$ cat config.mk
export PLATFORM = asap7
export DESIGN_NAME = spi_slave_tx
export DESIGN_NICKNAME = d
export VERILOG_FILES = /design/src/rtl/spi_slave_tx.sv
export SDC_FILE = /design/constraint.sdc
export NUM_CORES = 1
export LEC_CHECK = 0
export ABC_CLOCK_PERIOD_IN_PS = 238
export BUFFER_PORTS_ARGS = -buffer_cell BUFx2_ASAP7_75t_R
export CAP_MARGIN = 15
export CORE_MARGIN = 2
export CORE_UTILIZATION = 56
export CORNER = TC
export CTS_BUF_LIST = BUFx4_ASAP7_75t_R BUFx8_ASAP7_75t_R
export CTS_CLUSTER_DIAMETER = 8
export DETAILED_ROUTE_END_ITERATION = 6
export PLACE_DENSITY = 0.89
export RECOVER_POWER = 50
export SLEW_MARGIN = 20
export SYNTH_ARGS = -nofsm -noshare
export SYNTH_HDL_FRONTEND = slang
export SYNTH_SLANG_ARGS = --single-unit
$ cat constraint.sdc
# times in ps, capacitances in fF
create_clock -name spi_clk -period 238 [get_ports spi_clk]
set_input_delay 35.7 -clock spi_clk [delete_from_list [all_inputs] [get_ports spi_clk]]
set_output_delay 35.7 -clock spi_clk [all_outputs]
set_load 3 [all_outputs]
$ cat src/rtl/spi_slave_tx.sv
`default_nettype none
// +----------------------------------------------------------------------------+
// | Module      : spi_slave_tx                                                 |
// | Description : MISO transmit path of the SPI slave. Bytes written over a    |
// |               valid/ready handshake are buffered in a DEPTH-entry FIFO and |
// |               serialized onto spi_miso, one bit per spi_clk. When the FIFO |
// |               is empty at a byte boundary FILL_BYTE is sent instead; once  |
// |               a real byte has gone out, such a fill sets sticky underrun.  |
// | Ports       : spi_clk    - SPI clock, all logic on posedge                 |
// |               rst        - synchronous active-high reset                   |
// |               tx_data    - byte to transmit                                |
// |               tx_valid   - tx_data valid                                   |
// |               tx_ready   - FIFO can accept a byte                          |
// |               spi_miso   - registered serial data out                      |
// |               byte_start - one-cycle pulse per byte-boundary load          |
// |               underrun   - sticky fill-after-active flag                   |
// |               level      - FIFO occupancy, 0..DEPTH                        |
// |               underrun_cnt - saturating fill count (optional)             |
// | Option      : define SPI_TX_UNDERRUN_CNT_EN to add underrun_cnt[7:0].      |
// | Revision    : 1.0 - initial release                                        |
// +----------------------------------------------------------------------------+
module spi_slave_tx #(
  parameter int         DEPTH     = 4,
  parameter logic [7:0] FILL_BYTE = 8'hFF,
  parameter int         MSB_FIRST = 1
) (
  input  logic                    spi_clk,
  input  logic                    rst,
  input  logic [7:0]              tx_data,
  input  logic                    tx_valid,
  output logic                    tx_ready,
  output logic                    spi_miso,
  output logic                    byte_start,
  output logic                    underrun,
`ifdef SPI_TX_UNDERRUN_CNT_EN
  output logic [7:0]              underrun_cnt,
`endif
  output logic [$clog2(DEPTH):0]  level
);

  localparam int            AW      = $clog2(DEPTH);
  localparam int            LW      = AW + 1;
  localparam logic [LW-1:0] DEPTH_L = LW'(DEPTH);

  localparam logic [0:0] IDLE   = 1'b0;
  localparam logic [0:0] ACTIVE = 1'b1;

  logic [7:0]    mem_q [DEPTH];
  logic [7:0]    mem_d [DEPTH];
  logic [AW-1:0] wr_ptr_q, wr_ptr_d;
  logic [AW-1:0] rd_ptr_q, rd_ptr_d;
  logic [LW-1:0] level_q, level_d;
  logic [2:0]    bit_cnt_q, bit_cnt_d;
  logic [7:0]    shift_q, shift_d;
  logic          spi_miso_q, spi_miso_d;
  logic          byte_start_q, byte_start_d;
  logic          underrun_q, underrun_d;
  logic [0:0]    state_q, state_d;

  logic          w_boundary;
  logic          w_push;
  logic          w_pop;
  logic          w_fill_active;
  logic [7:0]    w_load;
  logic [7:0]    w_src;
  logic [2:0]    w_sel;

  // Ready comes only from the registered level: a full FIFO refuses a write
  // even on the cycle it pops.
  assign tx_ready      = (level_q < DEPTH_L);
  assign w_boundary    = (bit_cnt_q == 3'd0);
  assign w_push        = tx_valid && tx_ready;
  // Pop decision uses the pre-edge level, so a byte written on a boundary
  // edge is not seen by that same load.
  assign w_pop         = w_boundary && (level_q != '0);
  assign w_fill_active = w_boundary && !w_pop && (state_q == ACTIVE);
  assign w_load        = w_pop ? mem_q[rd_ptr_q] : FILL_BYTE;

  // shift_q holds the byte in flight unchanged; the bit counter selects the
  // output bit, so both bit orders share one datapath.
  assign w_src = w_boundary ? w_load : shift_q;
  assign w_sel = (MSB_FIRST != 0) ? (3'd7 - bit_cnt_q) : bit_cnt_q;

  always_comb begin
    bit_cnt_d    = bit_cnt_q + 3'd1;
    shift_d      = w_src;
    spi_miso_d   = w_src[w_sel];
    byte_start_d = w_boundary;

    wr_ptr_d = w_push ? (wr_ptr_q + AW'(1)) : wr_ptr_q;
    rd_ptr_d = w_pop  ? (rd_ptr_q + AW'(1)) : rd_ptr_q;

    case ({w_push, w_pop})
      2'b10:   level_d = level_q + LW'(1);
      2'b01:   level_d = level_q - LW'(1);
      default: level_d = level_q;
    endcase

    mem_d = mem_q;
    if (w_push) begin
      mem_d[wr_ptr_q] = tx_data;
    end

    state_d    = state_q;
    underrun_d = underrun_q;
    if (w_pop) begin
      state_d = ACTIVE;
    end
    if (w_fill_active) begin
      underrun_d = 1'b1;
    end
  end

  always_ff @(posedge spi_clk) begin
    if (rst) begin
      wr_ptr_q     <= '0;
      rd_ptr_q     <= '0;
      level_q      <= '0;
      bit_cnt_q    <= '0;
      shift_q      <= '0;
      spi_miso_q   <= 1'b0;
      byte_start_q <= 1'b0;
      underrun_q   <= 1'b0;
      state_q      <= IDLE;
    end else begin
      wr_ptr_q     <= wr_ptr_d;
      rd_ptr_q     <= rd_ptr_d;
      level_q      <= level_d;
      bit_cnt_q    <= bit_cnt_d;
      shift_q      <= shift_d;
      spi_miso_q   <= spi_miso_d;
      byte_start_q <= byte_start_d;
      underrun_q   <= underrun_d;
      state_q      <= state_d;
    end
  end

  // Storage needs no reset: reset clears the pointers and level, which
  // flushes the contents logically.
  always_ff @(posedge spi_clk) begin
    mem_q <= mem_d;
  end

  assign spi_miso   = spi_miso_q;
  assign byte_start = byte_start_q;
  assign underrun   = underrun_q;
  assign level      = level_q;

`ifdef SPI_TX_UNDERRUN_CNT_EN
  logic [7:0] underrun_cnt_q, underrun_cnt_d;

  always_comb begin
    underrun_cnt_d = underrun_cnt_q;
    if (w_fill_active && (underrun_cnt_q != 8'hFF)) begin
      underrun_cnt_d = underrun_cnt_q + 8'd1;
    end
  end

  always_ff @(posedge spi_clk) begin
    if (rst) begin
      underrun_cnt_q <= '0;
    end else begin
      underrun_cnt_q <= underrun_cnt_d;
    end
  end

  assign underrun_cnt = underrun_cnt_q;
`else
  // Without the counter, the sticky underrun flag is the only indication.
`endif

endmodule
`default_nettype wire

==> run_results.csv, run 1 <==
group,metric,value,unit
drt,detail_route.wl_per_cell,1.51,um
worst_setup_path,r2r_cells,6,
worst_setup_path,r2r_end,"shift_q[1]$_SDFF_PP0_",
logic_synthesis,ys_seq_elements,53,
cells_and_area,final_cells,361,
worst_setup_path,worstPathRequired,293,ps
sta,slew_violations,0,
floorplan,die_area,142,um2
sta,maxSlewHeadroom,72.5,%
pwr,power.density,23900,nW/um2
cts,cts_made_buffers,5,
floorplan,dieWidth,11.9,um
cts,path_clk_slew,27,ps
drt,dr.pass1.iters,4,
logic_synthesis,synth_compound_gate_area_share,22.5,%
logic_synthesis,synth_fa_ha_area_share,0,%
place,pre_cts_ws,12.5,ps
logic_synthesis,syn-num-nets,287,
drt,drtIter0Drc,87,
sta,fmax,4290,MHz
logic_synthesis,yosys_most_used_dff,"DFFHQNx1",
logic_synthesis,synth-seq-area-share,43.9,%
cts,clk_latency,59,ps
floorplan,rows,28,
drt,drc,0,
worst_setup_path,arrival,288,ps
worst_setup_path,cp-start-kind,"flop",
cells_and_area,nets,315,
sta,setup_viol,0,
pwr,p_leak,33.5,nW
cts,cts.path.max_buffers,2,
cts,cts_tree,"done",
logic_synthesis,yosysMostFrequentCell,"DFFHQNx1",
logic_synthesis,syn_area_per_cell,0.127,um2
cells_and_area,n_antenna_cell,0,
sta,tightest_slew,88.1,ps
worst_setup_path,rr_startpoint,"rd_ptr_q[0]$_SDFFE_PP0P_",
place,port_buffers,17,
global_route,grt_pass1_wl,914,um
logic_synthesis,yosys-top-cells-count,"DFFHQNx1 (53), INVx1 (38), AO21x1 (30)",
outcome,outcome,"complete, no violations",
cts,postCtsSetupBuffers,0,
cells_and_area,fillers,308,
sta,fin_ws,5.02,ps
sta,min_period,233,ps
flow_run,max_cap_violations,0,
place,place_hpwl,396,um
logic_synthesis,synth_xor_area_share,2.28,%
logic_synthesis,yosys_warnings,1,
sta,hold_viol,0,
sta,setup_tns,0,ps
drt,vias,2310,
global_route,track_usage,4.90,%
logic_synthesis,syn_area,35.2,um2
drt,drt_wl_total,544,um
cts,clock-sinks,53,
global_route,grt_max_degree,22,
min_path,hp-start,"rst",
place,placed_area,37.8,um2
pwr,ir_drop,4.67,mV
cts,root_buffer,"BUFx4",
worst_setup_path,critPathMaxFanout,21,
sta,rsz0062_at_grt,"no",
sta,worst_clock_skew,3.33,ps
min_path,hold_depth,3,
drt,ant_nets,0,
floorplan,start_util,59.4,%
logic_synthesis,synthSimpleGateAreaFrac,21.5,%
logic_synthesis,synth_comb_area_leader,"compound AO/OA/AOI/OAI gates",
cells_and_area,final_layout_size_suffix_gt1_share,36.1,%
place,gp_congestion,0.534,
floorplan,die_h,11.9,um
worst_setup_path,r2r_slack,5,ps
worst_setup_path,crit_type,"flop to flop",
logic_synthesis,async_reset_ff_share,0,%
worst_setup_path,cp-startpoint,"rd_ptr_q[0]$_SDFFE_PP0P_",
logic_synthesis,synthTopCellsByArea,"DFFHQNx1 (44%), OA211x2 (8.6%), AO21x1 (7.5%)",
cells_and_area,area_growth,12.1,%
floorplan,coreArea,59.2,um2
logic_synthesis,synth_top_cell_area_share,43.9,%
logic_synthesis,ys_types,23,
cts,h-tree-depth,2,
worst_setup_path,critPathCaptureType,"flop",
global_route,grt_overflow_total,0,
sta,layout_worst_path_cycle_share,97.9,%
global_route,grt_pass1_vias,2128,
floorplan,io-pin-count,18,
min_path,worst_hold_path_type,"primary input to flop",
place,dp.cells,344,
min_path,holdPathEnd,"level[1]$_SDFFE_PP0P_",
logic_synthesis,synthCells,276,
logic_synthesis,yosysTopAreaCell,"DFFHQNx1",
drt,viasPerCell,6.40,
cells_and_area,final_area,39.4,um2
metrics by stage:
stage               power, mW  util [%]  hold WS [ps]
floorplan               0.763         -          30.4
global placement        0.799      63.9          52.8
detailed placement      0.806      63.9          52.5
CTS                     0.945      66.4         0.116
global route            0.974      66.6         0.938
finish                  0.943      66.6          2.99
cell type report:
type | count | area (um2) | area share, %
repair buffers | 41 | 3.41 | 8.65
clock inverters | 1 | 0.0583 | 0.148
flip-flops and latches | 53 | 15.5 | 39.2
multi-input cells | 165 | 16.3 | 41.5
clock buffers | 7 | 0.860 | 2.18
well taps | 56 | 1.63 | 4.14
inverters | 38 | 1.66 | 4.22
sequential cells by signal, summed over array words and instances, names as in the netlist:
signal,cells
level,3
rd_ptr_q,2
wr_ptr_q,2
underrun,1
bit_cnt_q,3
mem_q,32
state_q,1
spi_miso,1
byte_start,1
shift_q,7
timing repair:
item                                    in CTS  in global routing
gates resized for setup                      0                  1
hold buffers                                 8                  1
hold endpoints to repair                    18                  4
endpoints found under the setup margin       0                  2
cell usage in the layout (no fill, tap or decap), types with 2 or more instances in the layout:
cell type / instances
DFFHQNx1: 53
INVx1: 38
AO21x1: 30
BUFx2: 28
OA211x2: 26
NOR2x1: 24
NAND2x1: 24
OA21x2: 15
OR3x1: 13
BUFx3: 9
AND2x2: 7
AND4x2: 5
AND3x1: 5
BUFx4: 5
XNOR2x2: 4
BUFx6f: 4
AOI21x1: 3
OAI21x1: 2
BUFx8: 2
cells by family after synthesis:
group / Yosys count
AO/OA/AOI/OAI: 77
flip-flops: 53
AND/OR/NAND/NOR: 83
XOR/XNOR: 5
buffers and inverters: 58
worst max path at each step:
stage | to | slack, ps | cells after the start
2_1_floorplan | spi_miso$_SDFF_PP0_ | -13 | 7
3_3_place_gp | shift_q[1]$_SDFF_PP0_ | 17 | 6
3_5_place_dp | shift_q[1]$_SDFF_PP0_ | 13 | 6
4_1_cts | shift_q[1]$_SDFF_PP0_ | 8 | 6
5_1_grt | shift_q[1]$_SDFF_PP0_ | 0.8 | 6
6_report | shift_q[1]$_SDFF_PP0_ | 5 | 6
power breakdown:
part	internal [mW]	switching, mW
sequential	0.396	0.0542
clock	0.0674	0.0796
combinational	0.195	0.151
per-layer routing:
metal / track usage (%) / vias to the layer above / wire, um
M7: 0 / - / 0
M6: 0 / 0 / 0
M5: 1.45 / 0 / 17
M4: 1.87 / 15 / 40
M3: 9.61 / 86 / 262
M2: 10.9 / 1247 / 224
M1: - / 962 / -
critical path: stages, from the launching register on:
cell	delay [ps]
DFFHQNx1	58
BUFx6f	27
BUFx6f	29
NAND2x1	12
OA211x2	36
OR3x1	29
OA211x2	35
(Power assumes the default switching activity.)
==> run 2, diff against run 1 <==
ABC_AREA = 1   (was unset)
==> run 2 against run 1 <==
Against the previous run: die area rose by 1.5%; global-route usage is 0.19 points lower; non-clock buffer count shrank 1; synthesized cell count is 0.72% lower; fmax grew 1.6%; total power decreased by 6.6%; final area grew 3.5%; largest power group unchanged.
==> run_results.csv, run 2 <==
group,metric,value,unit
outcome,outcome,"complete, no violations",
worst_setup_path,r2r_slack,9,ps
drt,drt_wl_total,546,um
logic_synthesis,yosysMostFrequentCell,"DFFHQNx1",
sta,layout_worst_path_cycle_share,96.3,%
global_route,grt_overflow_total,0,
floorplan,start_util,57.8,%
worst_setup_path,worstPathRequired,288,ps
logic_synthesis,yosysTopAreaCell,"DFFHQNx1",
logic_synthesis,synthSimpleGateAreaFrac,21.7,%
place,dp.cells,348,
sta,min_period,229,ps
drt,drtIter0Drc,42,
floorplan,io-pin-count,18,
logic_synthesis,ys_seq_elements,54,
sta,worst_clock_skew,3.34,ps
pwr,swShare,31.8,%
cells_and_area,final_common_cell,"DFFHQNx1",
logic_synthesis,async_reset_ff_share,0,%
cells_and_area,largestRegisters,"mem_q: 32 flops, shift_q: 8 flops",
flow_run,max_cap_violations,0,
logic_synthesis,synth-seq-area-share,43.8,%
drt,detail_route.wl_per_cell,1.50,um
cts,cts_made_buffers,5,
logic_synthesis,yosys_warnings,1,
pwr,power.total,881,uW
pwr,ir_drop,5.23,mV
worst_setup_path,cp-start-kind,"flop",
cells_and_area,multi_input_area,17.8,um2
logic_synthesis,yosys_most_used_dff,"DFFHQNx1",
cts,clk_latency,58,ps
logic_synthesis,synth_xor_area_share,0.487,%
min_path,holdPathEnd,"mem_q[3]$_DFFE_PP_",
pwr,p_sw,280,uW
worst_setup_path,rr_startpoint,"bit_cnt_q[1]$_SDFF_PP0_",
logic_synthesis,yosys-top-cells-count,"DFFHQNx1 (54), NAND2x1 (48), OA21x2 (40)",
logic_synthesis,syn-num-nets,285,
drt,viasPerCell,6.12,
logic_synthesis,syn_area_per_cell,0.131,um2
logic_synthesis,synthTopCellsByArea,"DFFHQNx1 (44%), NAND2x1 (12%), OA21x2 (11%)",
drt,ant_nets,0,
place,port_buffers,17,
logic_synthesis,ys_types,19,
pwr,p_leak,34.5,nW
sta,setup_viol,0,
logic_synthesis,synth_compound_gate_area_share,27.3,%
sta,fmax,4360,MHz
sta,maxSlewHeadroom,76.8,%
worst_setup_path,r2r_cells,6,
global_route,grt_pass1_wl,939,um
cts,cts.path.max_buffers,2,
worst_setup_path,arrival,279,ps
worst_setup_path,crit_type,"flop to flop",
cells_and_area,final_cells,365,
logic_synthesis,synthCells,274,
pwr,pwr-share-seq,49.4,%
sta,slew_violations,0,
cts,h-tree-depth,2,
global_route,grt_pass1_vias,2118,
cells_and_area,area_growth,13.5,%
place,gp_congestion,0.553,
cts,clock-sinks,54,
min_path,hp-start,"tx_data[3]",
floorplan,die_area,144,um2
cells_and_area,nets,317,
logic_synthesis,synth_fa_ha_area_share,0,%
cells_and_area,regMostFlops,"mem_q",
sta,hold_viol,0,
logic_synthesis,synth_top_cell_area_share,43.8,%
global_route,track_usage,4.71,%
cells_and_area,final_cell_mix,"DFFHQNx1 (53), NAND2x1 (48), OA21x2 (40), BUFx2 (24), INVx1 (22)",
worst_setup_path,r2r_end,"level[1]$_SDFFE_PP0P_",
cts,cts_tree,"done",
drt,vias,2235,
floorplan,dieWidth,12.0,um
floorplan,rows,29,
pwr,clockPowerShare,16.1,%
cells_and_area,n_antenna_cell,0,
cells_and_area,seqCellArea,15.8,um2
cells_and_area,post-route-util,65.6,%
drt,drc,0,
cells_and_area,final_layout_size_suffix_gt1_share,32.6,%
cts,root_buffer,"BUFx4",
pwr,internal_power,601,uW
drt,dr.pass1.iters,3,
min_path,worst_hold_path_type,"primary input to flop",
cells_and_area,largest_register_ffs,32,
logic_synthesis,syn_area,35.9,um2
cts,path_clk_slew,28,ps
logic_synthesis,synth_comb_area_leader,"compound AO/OA/AOI/OAI gates",
global_route,grt_max_degree,18,
floorplan,coreArea,62.2,um2
worst_setup_path,critPathCaptureType,"flop",
cells_and_area,fillers,320,
sta,tightest_slew,74.4,ps
min_path,hold_depth,2,
pwr,power.density,21600,nW/um2
pwr,p_comb_share,34.5,%
worst_setup_path,critPathMaxFanout,5,
place,place_hpwl,401,um
floorplan,die_h,12.0,um
==> run 2: worst max-delay path by stage <==
stage	from	end	slack [ps]
floorplan	bit_cnt_q[0]$_SDFF_PP0_	level[1]$_SDFFE_PP0P_	-2
global route	bit_cnt_q[1]$_SDFF_PP0_	spi_miso$_SDFF_PP0_	-0.3
global placement	rd_ptr_q[0]$_SDFFE_PP0P_	spi_miso$_SDFF_PP0_	11
CTS	rd_ptr_q[0]$_SDFFE_PP0P_	spi_miso$_SDFF_PP0_	6
detailed placement	rd_ptr_q[0]$_SDFFE_PP0P_	spi_miso$_SDFF_PP0_	5
finish	bit_cnt_q[1]$_SDFF_PP0_	level[1]$_SDFFE_PP0P_	9
==> run 2: cells by family after synthesis <==
logic type,Yosys count
AND/OR/NAND/NOR,87
flip-flops,54
AO/OA/AOI/OAI,92
XOR/XNOR,1
buffers and inverters,40
==> run 2: metrics by stage <==
step / area (um2) / setup WS [ps] / TNS, ps / hold slack [ps]
3_5_place_dp: 39.2 / 5.06 / 0 / 53.6
6_report: 40.8 / 8.75 / 0 / 2.04
4_1_cts: 40.1 / 5.63 / 0 / 1.10
3_3_place_gp: 39.2 / 10.8 / 0 / 52.9
2_1_floorplan: 36.5 / -2.25 / -2.25 / 46.5
5_1_grt: 40.8 / -0.300 / -0.300 / 0.0322
==> run 2: repair_timing <==
item,in CTS,in global routing
hold endpoints to repair,0,22
setup buffers,0,3
endpoints found under the setup margin,0,2
hold buffers,0,6
gates resized for setup,0,2
==> run 2: cell type report <==
class	count	share of cell area [%]
multi-input combinational	180	43.6
clock inverter	1	0.143
clock buffer	7	1.93
sequential	54	38.6
timing repair buffer	40	8.72
tap	58	4.15
inverter	25	2.82
==> run 2: layer usage <==
metal | vias to the layer above | global-route usage (%) | wire (um)
M7 | - | 0 | 0
M6 | 0 | 0 | 0
M5 | 0 | 0.970 | 10
M4 | 17 | 1.62 | 38
M3 | 68 | 9.47 | 270
M2 | 1194 | 10.7 | 227
M1 | 956 | - | -
==> run 2: power groups by stage <==
stage / clock network, mW / logic [mW] / registers, mW
2_1_floorplan: 0 / 0.260 / 0.442
3_3_place_gp: 0 / 0.293 / 0.446
3_5_place_dp: 0 / 0.297 / 0.447
4_1_cts: 0.142 / 0.298 / 0.435
5_1_grt: 0.151 / 0.320 / 0.440
6_report: 0.142 / 0.304 / 0.435
==> run 2: critical path, cell delays in order (launching register included) <==
cell,delay (ps)
DFFHQNx1,67
NAND2x2,24
NOR2x2,17
NAND2x2,24
XOR2x1,37
OA21x2,29
OA21x2,21
==> run 3, diff against run 2 <==
PLACE_DENSITY = unset   (was 0.89)
PLACE_DENSITY_LB_ADDON = 0.05   (was unset)
SLEW_MARGIN = 30   (was 20)
==> run 3 against run 2 <==
Against the previous run: via count increased by 3.9%; largest power group unchanged; sequential cell count unchanged; combinational power about the same; setup slack worse by 2.8 ps; largest cell class unchanged; sequential power about the same; non-clock buffer count shrank 2; sequential share of layout area is 0.12 points higher.
==> run_results.csv, run 3 (same netlist as run 2, synthesis figures left out) <==
group,metric,value,unit
min_path,worst_hold_path_type,"primary input to flop",
cells_and_area,final_common_cell,"DFFHQNx1",
floorplan,die_h,12.0,um
global_route,grt_use_m4,1.78,%
sta,worst_clock_skew,3.83,ps
drt,drtIter0Drc,39,
drt,detail_route.wl_per_cell,1.65,um
pwr,power.density,21500,nW/um2
cells_and_area,multi_input_area,17.8,um2
cells_and_area,largest_register_ffs,32,
global_route,grt_overflow_total,0,
floorplan,start_util,57.8,%
place,place_hpwl,432,um
worst_setup_path,critPathMaxFanout,5,
floorplan,die_area,144,um2
drt,viasPerCell,6.42,
worst_setup_path,cp-start-kind,"flop",
cells_and_area,largestRegisters,"mem_q: 32 flops, shift_q: 8 flops",
drt,drt_wl_total,599,um
pwr,p_leak,34.6,nW
global_route,grt_pass1_vias,2177,
sta,maxSlewHeadroom,77.2,%
pwr,ir_drop,4.57,mV
drt,ant_nets,0,
cts,clock-sinks,54,
cells_and_area,final_cell_mix,"DFFHQNx1 (53), NAND2x1 (48), OA21x2 (40), INVx1 (21), BUFx2 (21)",
global_route,grt_max_degree,18,
cts,cts_tree,"done",
place,gp_congestion,0.565,
cells_and_area,area_growth,13.1,%
cts,h-tree-depth,2,
sta,hold_viol,0,
global_route,grt_util_m2,12.1,%
cells_and_area,fillers,368,
sta,fmax,4310,MHz
cts,path_clk_slew,28,ps
sta,min_period,232,ps
floorplan,io-pin-count,18,
cells_and_area,final_layout_size_suffix_gt1_share,32.2,%
sta,tightest_slew,73.0,ps
place,dp.cells,349,
global_route,grtUsagem3,9.92,%
cells_and_area,final_cells,362,
worst_setup_path,worstPathRequired,286,ps
cts,root_buffer,"BUFx4",
sta,rsz0062_at_grt,"yes",
cells_and_area,nets,315,
flow_run,max_cap_violations,0,
drt,drc,0,
cells_and_area,regMostFlops,"mem_q",
cells_and_area,n_antenna_cell,0,
worst_setup_path,critPathCaptureType,"flop",
floorplan,coreArea,62.2,um2
drt,dr.pass1.iters,2,
worst_setup_path,crit_type,"flop to flop",
cts,cts.path.max_buffers,2,
worst_setup_path,arrival,280,ps
sta,setup_tns,0,ps
floorplan,dieWidth,12.0,um
floorplan,rows,29,
cells_and_area,seqCellArea,15.8,um2
sta,layout_worst_path_cycle_share,97.5,%
outcome,outcome,"complete, no violations",
drt,vias,2323,
place,port_buffers,17,
cts,clk_latency,58,ps
global_route,grt-busiest-layer,"M2",
cts,cts_made_buffers,5,
global_route,grt_pass1_wl,1.01,mm
global_route,track_usage,5.19,%
sta,slew_violations,0,
sta,setup_viol,0,
run 3: cell count changes in the layout (fill, tap and decap cells not counted), sizes merged:
cell and change:
INV -1, BUF -2
run 3: metal layers:
metal / routed length (um) / vias to the layer above
M6: 0 / 0
M4: 32 / 14
M7: 0 / -
M5: 15 / 0
M2: 266 / 1289
M1: - / 950
M3: 285 / 70
run 3: final timing paths:
check             cells past startpoint                     from  slack [ps]                     to
setup reg to reg                      6  bit_cnt_q[1]$_SDFF_PP0_           6  level[1]$_SDFFE_PP0P_
hold / removal                        2               tx_data[2]           3    mem_q[18]$_DFFE_PP_
hold reg to reg                       1     state_q$_SDFFE_PP0P_          53   state_q$_SDFFE_PP0P_
setup / recovery                      6  bit_cnt_q[1]$_SDFF_PP0_           6  level[1]$_SDFFE_PP0P_
run 3: final cells by class:
type	instances	share of cell area (%)
Clock buffer	7	1.76
Inverter	25	2.87
Multi-Input combinational cell	180	43.9
Sequential cell	54	38.8
Tap cell	58	4.16
Timing Repair Buffer	38	8.57
run 3: timing repair:
action,in CTS,in global routing
endpoints found under the hold margin,0,12
setup buffers,0,2
hold buffers,0,4
setup endpoints to repair,0,3
resized for setup,0,3
run 3: worst max-delay path: stages (launching register included):
cell and delay, ps:
DFFHQNx1 70, NAND2x2 23, NOR2x2 18, NAND2x2 24, XOR2x1 37, OA21x2 29, OA21x2 21
run 3: through the flow:
stage / worst slack, ps / hold slack, ps / utilization [%] / cell area [um2] / total power [mW]
3_5_place_dp: 5.38 / 53.5 / 63.4 / 39.4 / 0.748
3_3_place_gp: 11.8 / 53.1 / 63.4 / 39.4 / 0.745
5_1_grt: -1.10 / -0.0410 / 65.4 / 40.7 / 0.904
2_1_floorplan: -2.25 / 46.5 / - / 36.5 / 0.702
4_1_cts: 4.71 / 1.37 / 64.5 / 40.1 / 0.871
6_report: 5.95 / 2.52 / 65.4 / 40.7 / 0.875
run 3: power breakdown:
part | switching [mW] | internal [mW]
registers | 0.0529 | 0.384
logic | 0.149 | 0.157
clock network | 0.0783 | 0.0533
total | 0.280 | 0.595
